==> config.mk <==
export PLATFORM = asap7
export DESIGN_NAME = fix_tx_session_arbiter_flat
export DESIGN_NICKNAME = d
export VERILOG_FILES = /design/src/rtl/fix_pkg.sv /design/src/rtl/fix_tx_session_arbiter_if.sv /design/src/rtl/fix_rr_picker.sv /design/src/rtl/fix_tx_session_arbiter.sv /design/src/flat_wrapper.sv
export SDC_FILE = /design/constraint.sdc
export NUM_CORES = 1
export LEC_CHECK = 0
export ABC_AREA = 1
export BUFFER_PORTS_ARGS = -buffer_cell BUFx4_ASAP7_75t_R
export CAP_MARGIN = 10
export CORE_MARGIN = 1.5
export CORE_UTILIZATION = 40
export CORNER = BC
export CTS_CLUSTER_DIAMETER = 20
export DETAILED_ROUTE_END_ITERATION = 10
export GPL_ROUTABILITY_DRIVEN = 0
export PLACE_DENSITY = 0.68
export SLEW_MARGIN = 20
export SYNTH_ARGS = -nofsm -noshare
export SYNTH_HDL_FRONTEND = slang
export SYNTH_SLANG_ARGS = --single-unit
==> constraint.sdc <==
# times in ps, capacitances in fF
create_clock -name clk -period 253 [get_ports clk]
set_input_delay 25.3 -clock clk [delete_from_list [all_inputs] [get_ports clk]]
set_output_delay 25.3 -clock clk [all_outputs]
set_load 1 [all_outputs]
==> src/rtl/fix_pkg.sv <==
// Shared types and sizing for the FIX TX session arbiter and its picker.
package fix_pkg;

    localparam int unsigned HOST_W    = 2;
    localparam int unsigned NUM_HOSTS = 2 ** HOST_W;
    localparam int unsigned MAX_LEN   = 1024;
    localparam int unsigned LEN_W     = 11;

    typedef enum logic {
        IDLE = 1'b0,
        XFER = 1'b1
    } arb_state_t;

    typedef logic [HOST_W-1:0] host_addr_t;

    // One registered beat toward the TX FIFO
    typedef struct packed {
        logic       valid;
        logic [7:0] data;
        host_addr_t host;
        logic       last;
    } tx_beat_t;

endpackage

==> src/rtl/fix_tx_session_arbiter_if.sv <==
// Session-engine / TOE / TX-FIFO signal bundle for the TX session arbiter.
interface fix_tx_session_arbiter_if;
    import fix_pkg::*;

    logic [NUM_HOSTS-1:0]   req_i;
    logic [NUM_HOSTS*8-1:0] data_i;
    logic [NUM_HOSTS-1:0]   last_i;
    logic [NUM_HOSTS-1:0]   grant_o;
    logic [NUM_HOSTS-1:0]   ready_o;
    logic                   connected_i;
    host_addr_t             connected_host_addr_i;
    logic                   disconnected_i;
    host_addr_t             disconnected_host_addr_i;
    logic                   fifo_full_i;
    logic                   send_message_valid_o;
    logic [7:0]             message_o;
    host_addr_t             message_host_o;
    logic                   message_end_o;
    logic                   abort_o;
    logic [NUM_HOSTS-1:0]   conn_map_o;

    modport slave (
        input  req_i, data_i, last_i, connected_i, connected_host_addr_i,
               disconnected_i, disconnected_host_addr_i, fifo_full_i,
        output grant_o, ready_o, send_message_valid_o, message_o,
               message_host_o, message_end_o, abort_o, conn_map_o
    );

    modport master (
        output req_i, data_i, last_i, connected_i, connected_host_addr_i,
               disconnected_i, disconnected_host_addr_i, fifo_full_i,
        input  grant_o, ready_o, send_message_valid_o, message_o,
               message_host_o, message_end_o, abort_o, conn_map_o
    );

endinterface

==> src/rtl/fix_rr_picker.sv <==
// Round-robin first-eligible search starting at i_rr_ptr and wrapping.
module fix_rr_picker #(
    parameter int unsigned N = 4,
    parameter int unsigned W = 2
) (
    input  logic [N-1:0] i_eligible,
    input  logic [W-1:0] i_rr_ptr,
    output logic [N-1:0] o_grant_c,
    output logic [W-1:0] o_idx_c,
    output logic         o_any_c
);

    logic [W-1:0] w_cand;

    // Scan from the farthest offset down so the nearest eligible host wins
    always_comb begin
        o_grant_c = '0;
        o_idx_c   = '0;
        o_any_c   = 1'b0;
        w_cand    = '0;
        for (int k = N - 1; k >= 0; k--) begin
            w_cand = i_rr_ptr + W'(k);
            if (i_eligible[w_cand]) begin
                o_grant_c         = '0;
                o_grant_c[w_cand] = 1'b1;
                o_idx_c           = w_cand;
                o_any_c           = 1'b1;
            end
        end
    end

endmodule

==> src/rtl/fix_tx_session_arbiter.sv <==
// Shares the TOE TX FIFO byte path between per-host FIX session engines,
// one whole message at a time, round-robin over connected hosts.
module fix_tx_session_arbiter #(
    parameter int unsigned MAX_LEN = fix_pkg::MAX_LEN,
    parameter int unsigned LEN_W   = fix_pkg::LEN_W
) (
    input logic                     clk,
    input logic                     rst,
    fix_tx_session_arbiter_if.slave bus
);
    import fix_pkg::*;

    arb_state_t           r_state,    w_state_nxt;
    host_addr_t           r_owner,    w_owner_nxt;
    host_addr_t           r_rr_ptr,   w_rr_ptr_nxt;
    logic [LEN_W-1:0]     r_cnt,      w_cnt_nxt;
    logic [NUM_HOSTS-1:0] r_grant,    w_grant_nxt;
    logic [NUM_HOSTS-1:0] r_conn_map, w_conn_map_nxt;
    tx_beat_t             r_beat,     w_beat_nxt;
    logic                 r_abort,    w_abort_nxt;

    logic [NUM_HOSTS-1:0] w_eligible, w_pick_grant, w_ready;
    host_addr_t           w_pick_idx;
    logic                 w_pick_any;
    logic                 w_accept, w_last, w_overlen, w_disc_owner, w_kill;
    logic [7:0]           w_byte;

    assign w_eligible   = bus.req_i & r_conn_map;
    assign w_accept     = (r_state == XFER) & bus.req_i[r_owner] & ~bus.fifo_full_i;
    assign w_last       = bus.last_i[r_owner];
    assign w_byte       = bus.data_i[{r_owner, 3'b000} +: 8];
    assign w_overlen    = w_accept & ~w_last & (r_cnt == LEN_W'(MAX_LEN - 1));
    assign w_disc_owner = (r_state == XFER) & bus.disconnected_i
                          & (bus.disconnected_host_addr_i == r_owner);
    assign w_kill       = w_overlen | w_disc_owner;

    fix_rr_picker #(
        .N (NUM_HOSTS),
        .W (HOST_W)
    ) u_picker (
        .i_eligible (w_eligible),
        .i_rr_ptr   (r_rr_ptr),
        .o_grant_c  (w_pick_grant),
        .o_idx_c    (w_pick_idx),
        .o_any_c    (w_pick_any)
    );

    always_ff @(posedge clk or negedge rst) begin
        if (!rst) begin
            r_state    <= IDLE;
            r_owner    <= '0;
            r_rr_ptr   <= '0;
            r_cnt      <= '0;
            r_grant    <= '0;
            r_conn_map <= '0;
            r_beat     <= '0;
            r_abort    <= 1'b0;
        end else begin
            r_state    <= w_state_nxt;
            r_owner    <= w_owner_nxt;
            r_rr_ptr   <= w_rr_ptr_nxt;
            r_cnt      <= w_cnt_nxt;
            r_grant    <= w_grant_nxt;
            r_conn_map <= w_conn_map_nxt;
            r_beat     <= w_beat_nxt;
            r_abort    <= w_abort_nxt;
        end
    end

    always_comb begin
        w_state_nxt    = r_state;
        w_owner_nxt    = r_owner;
        w_rr_ptr_nxt   = r_rr_ptr;
        w_cnt_nxt      = r_cnt;
        w_grant_nxt    = r_grant;
        w_conn_map_nxt = r_conn_map;
        w_beat_nxt     = '0;
        w_abort_nxt    = 1'b0;

        // Disconnect applied last so it wins over a same-address connect
        if (bus.connected_i)    w_conn_map_nxt[bus.connected_host_addr_i]    = 1'b1;
        if (bus.disconnected_i) w_conn_map_nxt[bus.disconnected_host_addr_i] = 1'b0;

        case (r_state)
            IDLE: begin
                if (w_pick_any) begin
                    w_state_nxt = XFER;
                    w_owner_nxt = w_pick_idx;
                    w_grant_nxt = w_pick_grant;
                    w_cnt_nxt   = '0;
                end
            end
            XFER: begin
                if (w_accept) begin
                    w_cnt_nxt        = r_cnt + LEN_W'(1);
                    w_beat_nxt.valid = 1'b1;
                    w_beat_nxt.data  = w_byte;
                    w_beat_nxt.host  = r_owner;
                    w_beat_nxt.last  = w_last | w_kill;
                end
                // Normal end or abort both release the path and advance the pointer
                if ((w_accept & w_last) | w_kill) begin
                    w_state_nxt  = IDLE;
                    w_grant_nxt  = '0;
                    w_rr_ptr_nxt = r_owner + HOST_W'(1);
                    w_cnt_nxt    = '0;
                    w_abort_nxt  = w_kill;
                end
            end
            default: w_state_nxt = IDLE;
        endcase
    end

    always_comb begin
        w_ready          = '0;
        w_ready[r_owner] = w_accept;
    end

    assign bus.grant_o              = r_grant;
    assign bus.ready_o              = w_ready;
    assign bus.send_message_valid_o = r_beat.valid;
    assign bus.message_o            = r_beat.data;
    assign bus.message_host_o       = r_beat.host;
    assign bus.message_end_o        = r_beat.last;
    assign bus.abort_o              = r_abort;
    assign bus.conn_map_o           = r_conn_map;

endmodule
==> src/flat_wrapper.sv <==
// flat-port wrapper written by rule: the top's interface ports become plain ports
module fix_tx_session_arbiter_flat import fix_pkg::*;
#(
    parameter int unsigned MAX_LEN = fix_pkg::MAX_LEN,
    parameter int unsigned LEN_W   = fix_pkg::LEN_W
)
  (clk, rst, bus_req_i, bus_data_i, bus_last_i, bus_connected_i, bus_connected_host_addr_i, bus_disconnected_i, bus_disconnected_host_addr_i, bus_fifo_full_i, bus_grant_o, bus_ready_o, bus_send_message_valid_o, bus_message_o, bus_message_host_o, bus_message_end_o, bus_abort_o, bus_conn_map_o);
  fix_tx_session_arbiter_if bus_i ();
  input logic clk;
  input logic rst;
  input wire logic [$bits(bus_i.req_i)-1:0] bus_req_i;
  input wire logic [$bits(bus_i.data_i)-1:0] bus_data_i;
  input wire logic [$bits(bus_i.last_i)-1:0] bus_last_i;
  input wire logic [$bits(bus_i.connected_i)-1:0] bus_connected_i;
  input wire logic [$bits(bus_i.connected_host_addr_i)-1:0] bus_connected_host_addr_i;
  input wire logic [$bits(bus_i.disconnected_i)-1:0] bus_disconnected_i;
  input wire logic [$bits(bus_i.disconnected_host_addr_i)-1:0] bus_disconnected_host_addr_i;
  input wire logic [$bits(bus_i.fifo_full_i)-1:0] bus_fifo_full_i;
  output wire logic [$bits(bus_i.grant_o)-1:0] bus_grant_o;
  output wire logic [$bits(bus_i.ready_o)-1:0] bus_ready_o;
  output wire logic [$bits(bus_i.send_message_valid_o)-1:0] bus_send_message_valid_o;
  output wire logic [$bits(bus_i.message_o)-1:0] bus_message_o;
  output wire logic [$bits(bus_i.message_host_o)-1:0] bus_message_host_o;
  output wire logic [$bits(bus_i.message_end_o)-1:0] bus_message_end_o;
  output wire logic [$bits(bus_i.abort_o)-1:0] bus_abort_o;
  output wire logic [$bits(bus_i.conn_map_o)-1:0] bus_conn_map_o;
  assign bus_i.req_i = bus_req_i;
  assign bus_i.data_i = bus_data_i;
  assign bus_i.last_i = bus_last_i;
  assign bus_i.connected_i = bus_connected_i;
  assign bus_i.connected_host_addr_i = bus_connected_host_addr_i;
  assign bus_i.disconnected_i = bus_disconnected_i;
  assign bus_i.disconnected_host_addr_i = bus_disconnected_host_addr_i;
  assign bus_i.fifo_full_i = bus_fifo_full_i;
  assign bus_grant_o = bus_i.grant_o;
  assign bus_ready_o = bus_i.ready_o;
  assign bus_send_message_valid_o = bus_i.send_message_valid_o;
  assign bus_message_o = bus_i.message_o;
  assign bus_message_host_o = bus_i.message_host_o;
  assign bus_message_end_o = bus_i.message_end_o;
  assign bus_abort_o = bus_i.abort_o;
  assign bus_conn_map_o = bus_i.conn_map_o;
  fix_tx_session_arbiter #(.MAX_LEN(MAX_LEN), .LEN_W(LEN_W)) u_core (.clk(clk), .rst(rst), .bus(bus_i));
endmodule
# Yosys cells after proc, flatten, opt, wreduce, memory -nomap -nowiden
# Index checks and enable logic that the tools add are counted.
word_totals:
  ff_bits: 37
  out_inout_bits: 25
  word_cells: 119
classes:
  add_sub_neg: 5
  n_lt_le_gt_ge: 14
  n_eq_ne: 5
  shift: 1
  mux: 54
  bitwise_logic: 18
  reduce_logical: 11
op_table:
  columns: ["operator", "count"]
  rows:
  - ["two-way mux 11 bit", 3]
  - ["two-way mux 4 bit", 8]
  - ["indexed part select 32 x 6 -> 8 bit", 1]
  - ["two-way mux 12 bit", 2]
  - ["case mux 11 bit (2 select lines)", 1]
  - ["less-than comparator 2 x 3 -> 1 bit (second input constant)", 7]
  - ["two-way mux 1 bit", 21]
  - ["demux 1 bit (select 2 bit)", 7]
  - ["greater-or-equal comparator 2 x 1 -> 1 bit (second input constant)", 7]
  - ["bitwise AND 4 bit", 3]
  - ["binary-select mux 1 bit (select 2 bit)", 6]
  - ["adder 11 x 1 -> 11 bit (second input constant)", 1]
  - ["== test 11 x 10 -> 1 bit (second input constant)", 1]
  - ["two-way mux 2 bit", 4]
  - ["case mux 4 bit (2 select lines)", 1]
  - ["AND reduction 2 bit", 4]
  - ["bitwise AND 1 bit", 7]
  - ["logical AND 1 bit", 7]
  - ["adder 2 x 1 -> 2 bit (second input constant)", 2]
  - ["adder 2 bit (second input constant)", 2]
  - ["inequality test 2 bit (second input constant)", 2]
  - ["inverter 4 bit", 1]
  - ["bitwise OR 4 bit", 1]
  - ["inequality test 3 bit (second input constant)", 1]
  - ["4 further kinds", 8]

# Logic depth before layout (Yosys ltp)
# Gate-level depths: netlist (run 1).
logic_depth:
  depth_word: 11
  mapped_depth: 11
  mapped_depth_nobuf: 11

# By module
# From an unflattened synthesis (run 1), not the netlist that was laid out.
unflattened:
  cells_unflattened: 328
  area_unflattened_um2: 41.276
modules_own_cells:
  columns: ["module", "n_inst", "cells_per_inst", "area_per_inst_um2", "seq_area_each_um2"]
  rows:
  - ["fix_tx_session_arbiter", 1, 262, 34.365, 14.026]
  - ["fix_rr_picker", 1, 66, 6.911, 0.000]

# Worst setup path after synthesis (run 1)
# Ideal clock, no wire load.
synth_timing:
  kind: "register to register"
  from: "register u_core.r_owner[0]"
  to: "register u_core.r_grant[1] (netlist: u_core.bus.grant_o[1])"
  setup_time_ps: 15.3
  arrival_time_ps: 229.9
  path_slack_ps: 7.9
  stages_incl_launch_ff: 11
  path_buffers: 1
  cell_sequence: "DFFASRHQNx1 BUFx4f NAND2x1 AOI21x1 OAI21x1 NOR2x1 AOI21x1 NAND2x2 NOR2x2 INVx2 OAI21x1"
synth_via:
  elab_chain_cells: 10
synth_lines:
  columns: ["element", "line", "rtl"]
  rows:
  - ["start: declaration", "fix_tx_session_arbiter.sv:14", "host_addr_t r_owner, w_owner_nxt;"]
  - ["start signal: assignment", "fix_tx_session_arbiter.sv:60", "r_owner <= w_owner_nxt;"]
  - ["binary-select mux 1 bit (select 2 bit)", "fix_tx_session_arbiter.sv:29", "assign w_accept = (r_state == XFER) & bus.req_i[r_owner] & ~bus.fifo_full_i;"]
  - ["two-way mux 1 bit (implied by the code)", "fix_tx_session_arbiter.sv:29", null]
  - ["bitwise AND 1 bit (2 in a row)", "fix_tx_session_arbiter.sv:29", null]
  - ["bitwise AND 1 bit (2 in a row)", "fix_tx_session_arbiter.sv:32", "assign w_overlen = w_accept & ~w_last & (r_cnt == LEN_W'(MAX_LEN - 1));"]
  - ["bitwise OR 1 bit", "fix_tx_session_arbiter.sv:35", "assign w_kill = w_overlen | w_disc_owner;"]
  - ["bitwise OR 1 bit *", "fix_tx_session_arbiter.sv:102", "if ((w_accept & w_last) | w_kill) begin"]
  - ["inequality test 2 bit (no line) *", null, null]
  - ["AND reduction 2 bit (no line) *", null, null]
  - ["end signal: assignment", "fix_tx_session_arbiter.sv:63", "r_grant <= w_grant_nxt;"]
  - ["end: declaration", "fix_tx_session_arbiter.sv:17", "logic [NUM_HOSTS-1:0] r_grant, w_grant_nxt;"]
# Every way passes the cells marked *; elsewhere a longest branch is shown, timed or not. The select of a mux whose other input is x is not followed.
# A chain may end at the register's enable or synchronous reset.

# Worst setup path in the final report (run 1)
layout_timing:
  from: "register u_core.r_owner[0]"
  to: "output bus_ready_o[2]"
layout_via:
  elab_chain_cells: 5
layout_lines:
  columns: ["element", "line", "rtl"]
  rows:
  - ["less-than comparator 2 x 3 -> 1 bit (implied by the code), or another cell as far along", "fix_tx_session_arbiter.sv:116", "w_ready[r_owner] = w_accept;"]
  - ["logical AND 1 bit (implied by the code) / two-way mux 1 bit (equally long branches)", "fix_tx_session_arbiter.sv:116, fix_tx_session_arbiter.sv:29", null]
  - ["two-way mux 1 bit (implied by the code) / bitwise AND 1 bit (equally long branches)", "fix_tx_session_arbiter.sv:116, fix_tx_session_arbiter.sv:29", null]
  - ["demux 1 bit (select 2 bit) / bitwise AND 1 bit (equally long branches)", "fix_tx_session_arbiter.sv:116, fix_tx_session_arbiter.sv:29", null]
  - ["bitwise AND 4 bit (no line) *", null, null]
  - ["end: declaration", "flat_wrapper.sv:20", "output wire logic [$bits(bus_i.ready_o)-1:0] bus_ready_o;"]
# Marks and branches as above.

==> impl_metrics.py, run 1 <==
metrics = {
    "power": {
        "seqPwrFrac_pct": 22.6,
        "p_clk_share_pct": 10.2,
        "combPwrFrac_pct": 67.2,
        "p_per_area_nw_per_um2": 23000,
        "power_leakage_nw": 30.8,
        "p_int_uw": 658,
        "power_switching_share_pct": 48.0,
        "switching_power_uw": 607,
        "power_mw": 1.27,
        "ir_drop_mv": 6.25,
    },
    "synth": {
        "syn_area_um2": 40.0,
        "yosys_warnings": 1,
        "post-synth-top-count-cell": "INVx1",
        "ys_seq_area_share_pct": 35.1,
        "yosys-top-cells-area": "DFFASRHQNx1 (35%), NAND2x1 (12%), NOR2x1 (9.0%)",
        "syn_avg_cell_area_um2": 0.126,
        "synth_ff_type": "DFFASRHQNx1",
        "synth_top_area_share_pct": 35.1,
        "synthTopCellsByCount": "INVx1 (55), NAND2x1 (54), NOR2x1 (41), DFFASRHQNx1 (37), OAI21x1 (26)",
        "yosysUniqueCellTypes": 29,
        "yosysTopAreaCell": "DFFASRHQNx1",
        "ys_ff_latch": 37,
        "async_flop_share_pct": 100,
        "syn_inst": 317,
    },
    "detailed_routing": {
        "wire_per_inst_um": 1.66,
        "drtPass1Iterations": 3,
        "drcViolationCount": 0,
        "drt_wl_total_um": 897,
        "final_antenna_net_count": 0,
        "viasPerCell": 5.81,
        "drtIter0Drc": 33,
        "vias": 3132,
    },
    "timing": {
        "min_period_ps": 245,
        "fmax_mhz": 4070,
        "fin_crit_sh_pct": 97.0,
        "skew_ps": 3.98,
        "worstMarginPinSlew_ps": 73.1,
        "setup_violations": 0,
        "hold_violations": 0,
        "slew_headroom_pct": 77.2,
        "slew_violations": 0,
        "rsz0062_at_grt": "true",
        "setup_slack_ps": 7.53,
    },
    "worst_setup_path": {
        "cp.arrival_ps": 220,
        "critPathKind": "reg2out",
        "start_kind": "flop",
        "required_ps": 228,
        "end_kind": "output pin",
        "worstPathMaxFanout": 7,
    },
    "clock_tree": {
        "htreeDepth": 2,
        "clkSinkCount": 37,
        "clk_pin_slew_ps": 28,
        "cts_tree": "built",
        "cts_root_buf": "BUFx2",
        "clock_path_buffers": 2,
        "clock_latency_ps": 40,
        "cts_made_buffers": 5,
    },
    "placement": {
        "postPlaceCellArea_um2": 51.3,
        "dpl.cell_count": 499,
        "io_buffers": 73,
        "hpwl_um": 703,
        "pre_cts_slack_ps": 13.6,
    },
    "final_layout": {
        "drive_gt1_share_pct": 35.8,
        "area_delta_synth_final_pct": 37.8,
        "fin_nets": 515,
        "final_cells": 539,
        "antenna_cells": 0,
        "final_area_um2": 55.1,
        "postLayoutCoreUtil_pct": 57.0,
    },
    "global_routing": {
        "grt_pass1_vias": 2997,
        "grt_first_pass_wirelength_um": 1410,
        "grt_remaining_overflow": 0,
        "grt_max_degree": 38,
        "grt_use_total_pct": 6.41,
    },
    "worst_hold_path": {
        "min_path_type": "in2async",
    },
    "floorplanning": {
        "initial_core_util_pct": 41.4,
        "io_pins": 74,
        "die_area_um2": 169,
        "std_cell_rows": 36,
        "die_h_um": 13.0,
        "die-width_um": 13.0,
        "coreArea_um2": 96.6,
    },
    "job": {
        "drv_cap": 0,
    },
    "outcome": {
        "status": "finished, final reports clean",
    },
}
[stage by stage]
stage | hold WS (ps) | setup TNS, ps
after floorplan | 8.40 | 0
after global placement | 38.4 | 0
after detailed placement | 38.5 | 0
after CTS | 5.26 | 0
after global routing | 3.34 | -1.78
final | 5.19 | 0
[flip-flops by register name, indices dropped and copies added (netlist names)]
register / count
u_core.bus.message_end_o: 1
u_core.r_rr_ptr: 2
u_core.r_owner: 2
u_core.bus.grant_o: 4
u_core.r_cnt: 11
u_core.bus.send_message_valid_o: 1
u_core.bus.conn_map_o: 4
u_core.bus.message_host_o: 2
u_core.bus.message_o: 8
u_core.r_state: 1
u_core.bus.abort_o: 1
[layout by cell type, fill, tap and decap left out, types with 13 or more instances in the layout]
cell | synthesis | routed
BUFx2 | 9 | 20
AOI22x1 | 13 | 13
NOR2x1 | 41 | 41
BUFx4 | 0 | 73
DFFASRHQNx1 | 37 | 37
INVx1 | 55 | 55
TIEHIx1 | 1 | 37
BUFx3 | 1 | 27
NAND2x1 | 54 | 54
OAI21x1 | 26 | 26
[cell families after synthesis]
logic type	synth area share, %
xor+xnor	4.01
buf+inv	8.94
other cells	0.109
flops	35.1
compound gates	20.0
simple gates	31.9
[critical path: stages, from the launching register on]
cell         delay, ps
DFFASRHQNx1         52
BUFx3               21
NAND2x1             10
AOI21x1             10
OAI21x1             13
BUFx3               19
INVx3               11
AND2x4              21
BUFx4               21
[power by group through the flow]
stage | clock [mW] | combinational (mW) | sequential [mW]
after floorplan | 0 | 0.611 | 0.277
after global placement | 0 | 0.779 | 0.293
after detailed placement | 0 | 0.782 | 0.294
after CTS | 0.132 | 0.815 | 0.286
after global routing | 0.139 | 0.893 | 0.290
final | 0.130 | 0.850 | 0.286
[routing by layer]
| layer | routed length, um | part of all wire [%] | GRT usage, % | vias up |
|---|---|---|---|---|
| M3 | 432 | 48 | 13.0 | 136 |
| M5 | 68 | 7.6 | 2.65 | 0 |
| M7 | 0 | 0 | 0 | - |
| M1 | - | - | - | 1251 |
| M2 | 337 | 38 | 14.0 | 1681 |
| M6 | 0 | 0 | 0 | 0 |
| M4 | 59 | 6.6 | 1.57 | 64 |
[cell type report]
cell class,count,area (um2)
inverters,60,2.73
clock buffers,6,0.539
tie cells,37,1.62
multi-input cells,209,22.8
repair buffers,116,11.1
flip-flops and latches,37,14.0
clock inverters,2,0.160
fillers,526,41.5
well taps,72,2.10
[what timing repair did]
action                                  4_1_cts  5_1_grt
pin swaps                                     1        4
gates cloned                                  0        1
gates resized for setup                       4        3
setup buffers                                 2       14
hold buffers                                 15        0
hold endpoints to repair                     43        0
endpoints found under the setup margin        4        5
[path summary, 6_finish.rpt]
check / cells past startpoint / from / end / slack, ps
min in group clk: 2 / bus_disconnected_host_addr_i[1] / u_core.bus.conn_map_o[0]$_DFF_PN0_ / 6
worst min-delay path: 2 / rst / u_core.r_cnt[7]$_DFFE_PN0P_ / 5
worst min register to register: 1 / u_core.bus.grant_o[1]$_DFFE_PN0P_ / u_core.bus.grant_o[1]$_DFFE_PN0P_ / 39
max in group asynchronous: 2 / rst / u_core.bus.message_o[3]$_DFF_PN0_ / 227
worst max-delay path: 8 / u_core.r_owner[0]$_DFFE_PN0P_ / bus_ready_o[2] / 8
worst max register to register: 10 / u_core.r_cnt[0]$_DFFE_PN0P_ / u_core.r_rr_ptr[0]$_DFFE_PN0P_ / 12
Note: power is estimated with default switching activity, not from simulation.
==> run 2: changes to the inputs <==
SETUP_SLACK_MARGIN = 15.0   (was unset)
==> run 2 against run 1 <==
Compared with the run above:
- die area stayed put
- flip-flop and latch count stayed put
- clock skew is 0.60 ps lower
- combinational power is 10% higher
- largest power group unchanged
- clock power is 6% lower
- utilization is 2.0 points higher
- global-route usage is 0.21 points higher
- power is 6.1% higher
- maximum frequency is 2.9% higher
- cell count is 3.0% higher
- sequential power hardly changed
- routed wire length is 2.5% higher
==> impl_metrics.py, run 2 (synthesis gave the netlist of run 1 again) <==
metrics = {
    "placement": {
        "hpwl_um": 723,
        "io_buffers": 73,
        "postPlaceCellArea_um2": 51.2,
        "pre_cts_slack_ps": 9.57,
        "dpl.cell_count": 498,
    },
    "worst_setup_path": {
        "r2r_cells": 13,
        "cpPeakStageDelay_ps": 49,
        "crit_slowest_cell": "DFFASRHQNx1",
        "required_ps": 279,
        "rrSetupSlack_ps": 15,
        "path_cells": "BUFx3, INVx3, NAND2x1, AOI21x1, OAI21x1, BUFx3, NOR2x1, AOI21x1, NAND2x2, NOR2x2, BUFx6f, NAND3x1, NAND2x1",
        "start_kind": "flop",
        "r2r_start": "u_core.r_owner[0]$_DFFE_PN0P_",
        "worstPathMaxFanout": 7,
        "cp.arrival_ps": 264,
        "end_kind": "flop",
        "critPathKind": "reg2reg",
        "crit_end": "u_core.r_cnt[5]$_DFFE_PN0P_",
        "r2r-end": "u_core.r_cnt[5]$_DFFE_PN0P_",
        "startpoint": "u_core.r_owner[0]$_DFFE_PN0P_",
    },
    "timing": {
        "fin_crit_sh_pct": 94.3,
        "hold_violations": 0,
        "fin_tns_setup_ps": 0,
        "timing.hold.ws_ps": 1.35,
        "setup_violations": 0,
        "worstMarginPinSlew_ps": 83.7,
        "slew_violations": 0,
        "slew_headroom_pct": 73.9,
        "fmax_mhz": 4190,
        "setup_slack_ps": 14.5,
        "rsz0062_at_grt": "true",
        "skew_ps": 3.38,
        "min_period_ps": 238,
    },
    "final_layout": {
        "postLayoutCoreUtil_pct": 59.0,
        "final_cells": 555,
        "area_delta_synth_final_pct": 42.5,
        "final_common_cell": "BUFx4",
        "antenna_cells": 0,
        "nFillCells": 501,
        "largest-register": "u_core.r_cnt",
        "drive_gt1_share_pct": 39.5,
        "layout_common_cells": "BUFx4 (73), INVx1 (52), NAND2x1 (52)",
        "fin_nets": 532,
        "ff_latch_area_um2": 14.0,
        "final_area_um2": 57.0,
        "multi_input_area_um2": 23.0,
        "largest_register_ffs": 11,
    },
    "floorplanning": {
        "initial_core_util_pct": 41.4,
        "die_area_um2": 169,
        "io_pins": 74,
        "coreArea_um2": 96.6,
        "die_h_um": 13.0,
        "std_cell_rows": 36,
        "die-width_um": 13.0,
    },
    "global_routing": {
        "grt_pass1_vias": 3027,
        "grt_remaining_overflow": 0,
        "grt_use_total_pct": 6.62,
        "grt_max_degree": 38,
        "grt_first_pass_wirelength_um": 1440,
    },
    "clock_tree": {
        "clock_latency_ps": 39,
        "htreeDepth": 2,
        "cts_made_buffers": 5,
        "clk_pin_slew_ps": 25,
        "cts_root_buf": "BUFx2",
        "cts_tree": "built",
        "clkSinkCount": 37,
        "clock_path_buffers": 2,
    },
    "detailed_routing": {
        "drtIter0Drc": 29,
        "viasPerCell": 5.76,
        "final_antenna_net_count": 0,
        "drtPass1Iterations": 3,
        "vias": 3197,
        "wire_per_inst_um": 1.66,
        "drcViolationCount": 0,
        "drt_wl_total_um": 919,
    },
    "outcome": {
        "status": "finished, final reports clean",
    },
    "worst_hold_path": {
        "min_path_type": "in2reg",
    },
    "power": {
        "power_mw": 1.34,
        "ir_drop_mv": 7.13,
        "p_per_area_nw_per_um2": 23600,
        "power_leakage_nw": 32.9,
    },
    "job": {
        "drv_cap": 0,
    },
}
==> run 2: cell types whose count changed in the layout (fill, tap and decap cells not counted) <==
cell	delta
AND4x1	-1
AND4x2	+1
BUFx2	+3
BUFx3	+12
BUFx6f	+4
INVx1	-3
INVx2	+3
INVx3	-1
INVx4	-1
NAND2x1	-2
NAND2x2	+2
NAND3x1	-1
NAND3x2	+1
NOR2x1	-1
==> run 2: where the power goes <==
| group | internal, mW | leakage (nW) | switching (mW) |
|---|---|---|---|
| clock network | 0.0495 | 0.413 | 0.0727 |
| logic | 0.427 | 28.5 | 0.510 |
| registers | 0.244 | 3.93 | 0.0393 |
==> run 2: how the worst min path moves through the flow <==
stage | start | endpoint | slack (ps) | depth (start not counted)
CTS | bus_data_i[24] | u_core.bus.message_o[0]$_DFF_PN0_ | 0.03 | 3
global route | bus_data_i[27] | u_core.bus.message_o[3]$_DFF_PN0_ | 0.06 | 3
floorplan | rst | u_core.bus.abort_o$_DFF_PN0_ | 8 | 0
finish | bus_data_i[27] | u_core.bus.message_o[3]$_DFF_PN0_ | 1 | 3
global placement | u_core.bus.grant_o[2]$_DFFE_PN0P_ | u_core.bus.grant_o[2]$_DFFE_PN0P_ | 38 | 1
detailed placement | u_core.bus.grant_o[3]$_DFFE_PN0P_ | u_core.bus.grant_o[3]$_DFFE_PN0P_ | 38 | 1
==> run 2: critical path: cells and delay by family, from the launching register on <==
family | cells | cell delay, ps
AND/OR/NAND/NOR | 6 | 62
buffers and inverters | 4 | 61
AO/OA/AOI/OAI | 3 | 49
flip-flops | 1 | 49
==> run 2: final cells by class <==
class	count	share of cell area [%]
Tie cell	37	2.84
Tap cell	72	3.69
Multi-Input combinational cell	208	40.4
Timing Repair Buffer	134	22.5
Inverter	60	4.86
Clock buffer	7	1.07
Sequential cell	37	24.6
==> run 2: timing repair <==
item                                    4_1_cts  5_1_grt
gates resized for setup                      14        7
cloned                                        1        0
hold endpoints to repair                     30        6
endpoints found under the setup margin       18       19
pin swaps                                     3        9
setup buffers                                 4       28
hold buffers                                  4       13
==> run 2: routing by layer <==
metal | part of all wire [%] | wire length, um | up-vias | GRT usage [%]
M7 | 0 | 0 | - | 0
M2 | 37 | 342 | 1695 | 14.7
M4 | 7.2 | 66 | 66 | 1.55
M5 | 7.9 | 73 | 0 | 3.11
M1 | - | - | 1282 | -
M3 | 48 | 437 | 154 | 13.0
M6 | 0 | 0 | 0 | 0
==> run 3: changes to the inputs <==
PLACE_DENSITY = 0.66   (was 0.68)
clock period = 240 ps   (was 253 ps; I/O delays follow)
==> run 3 against run 2 <==
Compared with the run above:
- clock-buffer cell count increased by 1
- cell count decreased by 1.6%
- flip-flop and latch count unchanged
- sequential power increased by 5%
- clock skew decreased by 0.14 ps
- first-iteration DRC count increased by 62%
- non-clock buffer count decreased by 11
- global-route usage about the same
- maximum frequency increased by 2.7%
- cell area unchanged
- die area unchanged
- power increased by 6.5%
- largest power group unchanged
==> impl_metrics.py, run 3 (synthesis gave the netlist of run 1 again) <==
metrics = {
    "outcome": {
        "status": "finished, final reports clean",
    },
    "worst_setup_path": {
        "rrSetupSlack_ps": 8,
        "start_kind": "flop",
        "r2r_start": "u_core.r_owner[0]$_DFFE_PN0P_",
        "critPathKind": "reg2reg",
        "r2r_cells": 10,
        "end_kind": "flop",
        "r2r-end": "u_core.r_cnt[4]$_DFFE_PN0P_",
        "worstPathMaxFanout": 11,
        "startpoint": "u_core.r_owner[0]$_DFFE_PN0P_",
        "required_ps": 267,
        "cp.arrival_ps": 259,
    },
    "power": {
        "p_per_area_nw_per_um2": 25100,
        "ir_drop_mv": 7.09,
        "power_mw": 1.43,
        "power_leakage_nw": 33.6,
    },
    "clock_tree": {
        "cts_made_buffers": 5,
        "clock_path_buffers": 2,
        "clock_latency_ps": 39,
        "htreeDepth": 2,
        "cts_root_buf": "BUFx2",
        "clkSinkCount": 37,
        "clk_pin_slew_ps": 25,
        "cts_tree": "built",
    },
    "placement": {
        "hpwl_um": 719,
        "dpl.cell_count": 502,
        "io_buffers": 73,
        "pre_cts_slack_ps": 5.57,
    },
    "final_layout": {
        "layout_common_cells": "BUFx4 (69), INVx1 (55), NAND2x1 (52)",
        "fin_nets": 522,
        "antenna_cells": 0,
        "final_common_cell": "BUFx4",
        "area_delta_synth_final_pct": 42.5,
        "largest-register": "u_core.r_cnt",
        "final_cells": 546,
        "largest_register_ffs": 11,
        "nFillCells": 513,
        "drive_gt1_share_pct": 37.8,
    },
    "detailed_routing": {
        "drtIter0Drc": 47,
        "drt_wl_total_um": 894,
        "vias": 3116,
        "viasPerCell": 5.71,
        "drtPass1Iterations": 3,
        "wire_per_inst_um": 1.64,
        "drcViolationCount": 0,
        "final_antenna_net_count": 0,
    },
    "timing": {
        "hold_violations": 0,
        "min_period_ps": 232,
        "skew_ps": 3.23,
        "fin_crit_sh_pct": 96.7,
        "slew_headroom_pct": 77.9,
        "fmax_mhz": 4310,
        "timing.hold.ws_ps": 4.28,
        "rsz0062_at_grt": "true",
        "setup_slack_ps": 7.81,
        "slew_violations": 0,
        "setup_violations": 0,
        "worstMarginPinSlew_ps": 70.8,
    },
    "global_routing": {
        "grt_remaining_overflow": 0,
        "grt_max_degree": 38,
        "grt_first_pass_wirelength_um": 1440,
        "grt_pass1_vias": 3069,
        "grt_use_total_pct": 6.59,
    },
    "floorplanning": {
        "coreArea_um2": 96.6,
        "std_cell_rows": 36,
        "die_area_um2": 169,
        "die-width_um": 13.0,
        "die_h_um": 13.0,
        "initial_core_util_pct": 41.4,
        "io_pins": 74,
    },
    "job": {
        "drv_cap": 0,
    },
    "worst_hold_path": {
        "min_path_type": "in2async",
    },
}
[run 3: cell count changes in the layout (fill, tap and decap cells not counted), sizes merged]
cell	delta
BUF	-10
NOR2	+1
[run 3: cell type report]
| class | count | area [um2] | share of cell area (%) |
|---|---|---|---|
| inverters | 60 | 2.77 | 4.86 |
| well taps | 72 | 2.10 | 3.69 |
| clock buffers | 8 | 0.948 | 1.66 |
| tie cells | 37 | 1.62 | 2.84 |
| flip-flops and latches | 37 | 14.0 | 24.6 |
| multi-input cells | 209 | 23.1 | 40.5 |
| repair buffers | 123 | 12.4 | 21.8 |
[run 3: per-stage QoR]
stage	TNS [ps]	area, um2	util, %
4_1_cts	0	56.0	57.9
3_5_place_dp	0	51.7	53.5
3_3_place_gp	0	51.7	53.5
5_1_grt	-12.2	57.0	59.0
6_report	0	57.0	59.0
2_1_floorplan	0	41.6	-
[run 3: power breakdown]
part,internal [mW],switching [mW]
clock network,0.0936,0.0788
logic,0.426,0.533
registers,0.257,0.0403
total,0.776,0.652
[run 3: worst max-delay path by stage]
stage | end | slack [ps]
final | u_core.r_cnt[4]$_DFFE_PN0P_ | 8
after global routing | u_core.r_cnt[0]$_DFFE_PN0P_ | -3
after CTS | u_core.r_cnt[10]$_DFFE_PN0P_ | 8
after detailed placement | u_core.r_cnt[1]$_DFFE_PN0P_ | 6
after global placement | u_core.r_cnt[0]$_DFFE_PN0P_ | 9
after floorplan | u_core.bus.grant_o[1]$_DFFE_PN0P_ | 2
[run 3: worst max-delay path, stage by stage (launching register included)]
cell         delay, ps
DFFASRHQNx1         52
BUFx3               22
BUFx6f              14
XOR2x2              22
AND4x2              27
BUFx3               15
NOR3x1              11
NAND3x1             13
BUFx6f              20
NAND2x1             10
NAND2x1             10
[run 3: what timing repair did]
action / 4_1_cts / 5_1_grt
gates resized for setup: 24 / 13
hold endpoints to repair: 43 / 0
endpoints found under the setup margin: 16 / 28
hold buffers: 19 / 0
setup buffers: 11 / 5
pin swaps: 12 / 9
cloned: 1 / 0
[run 3: per-layer routing]
metal	track usage, %	vias to the layer above	routed length, um
M1	-	1265	-
M5	3.45	2	79
M4	1.05	77	52
M2	13.4	1641	314
M6	0	0	0
M3	14.1	131	448
M7	0	-	0
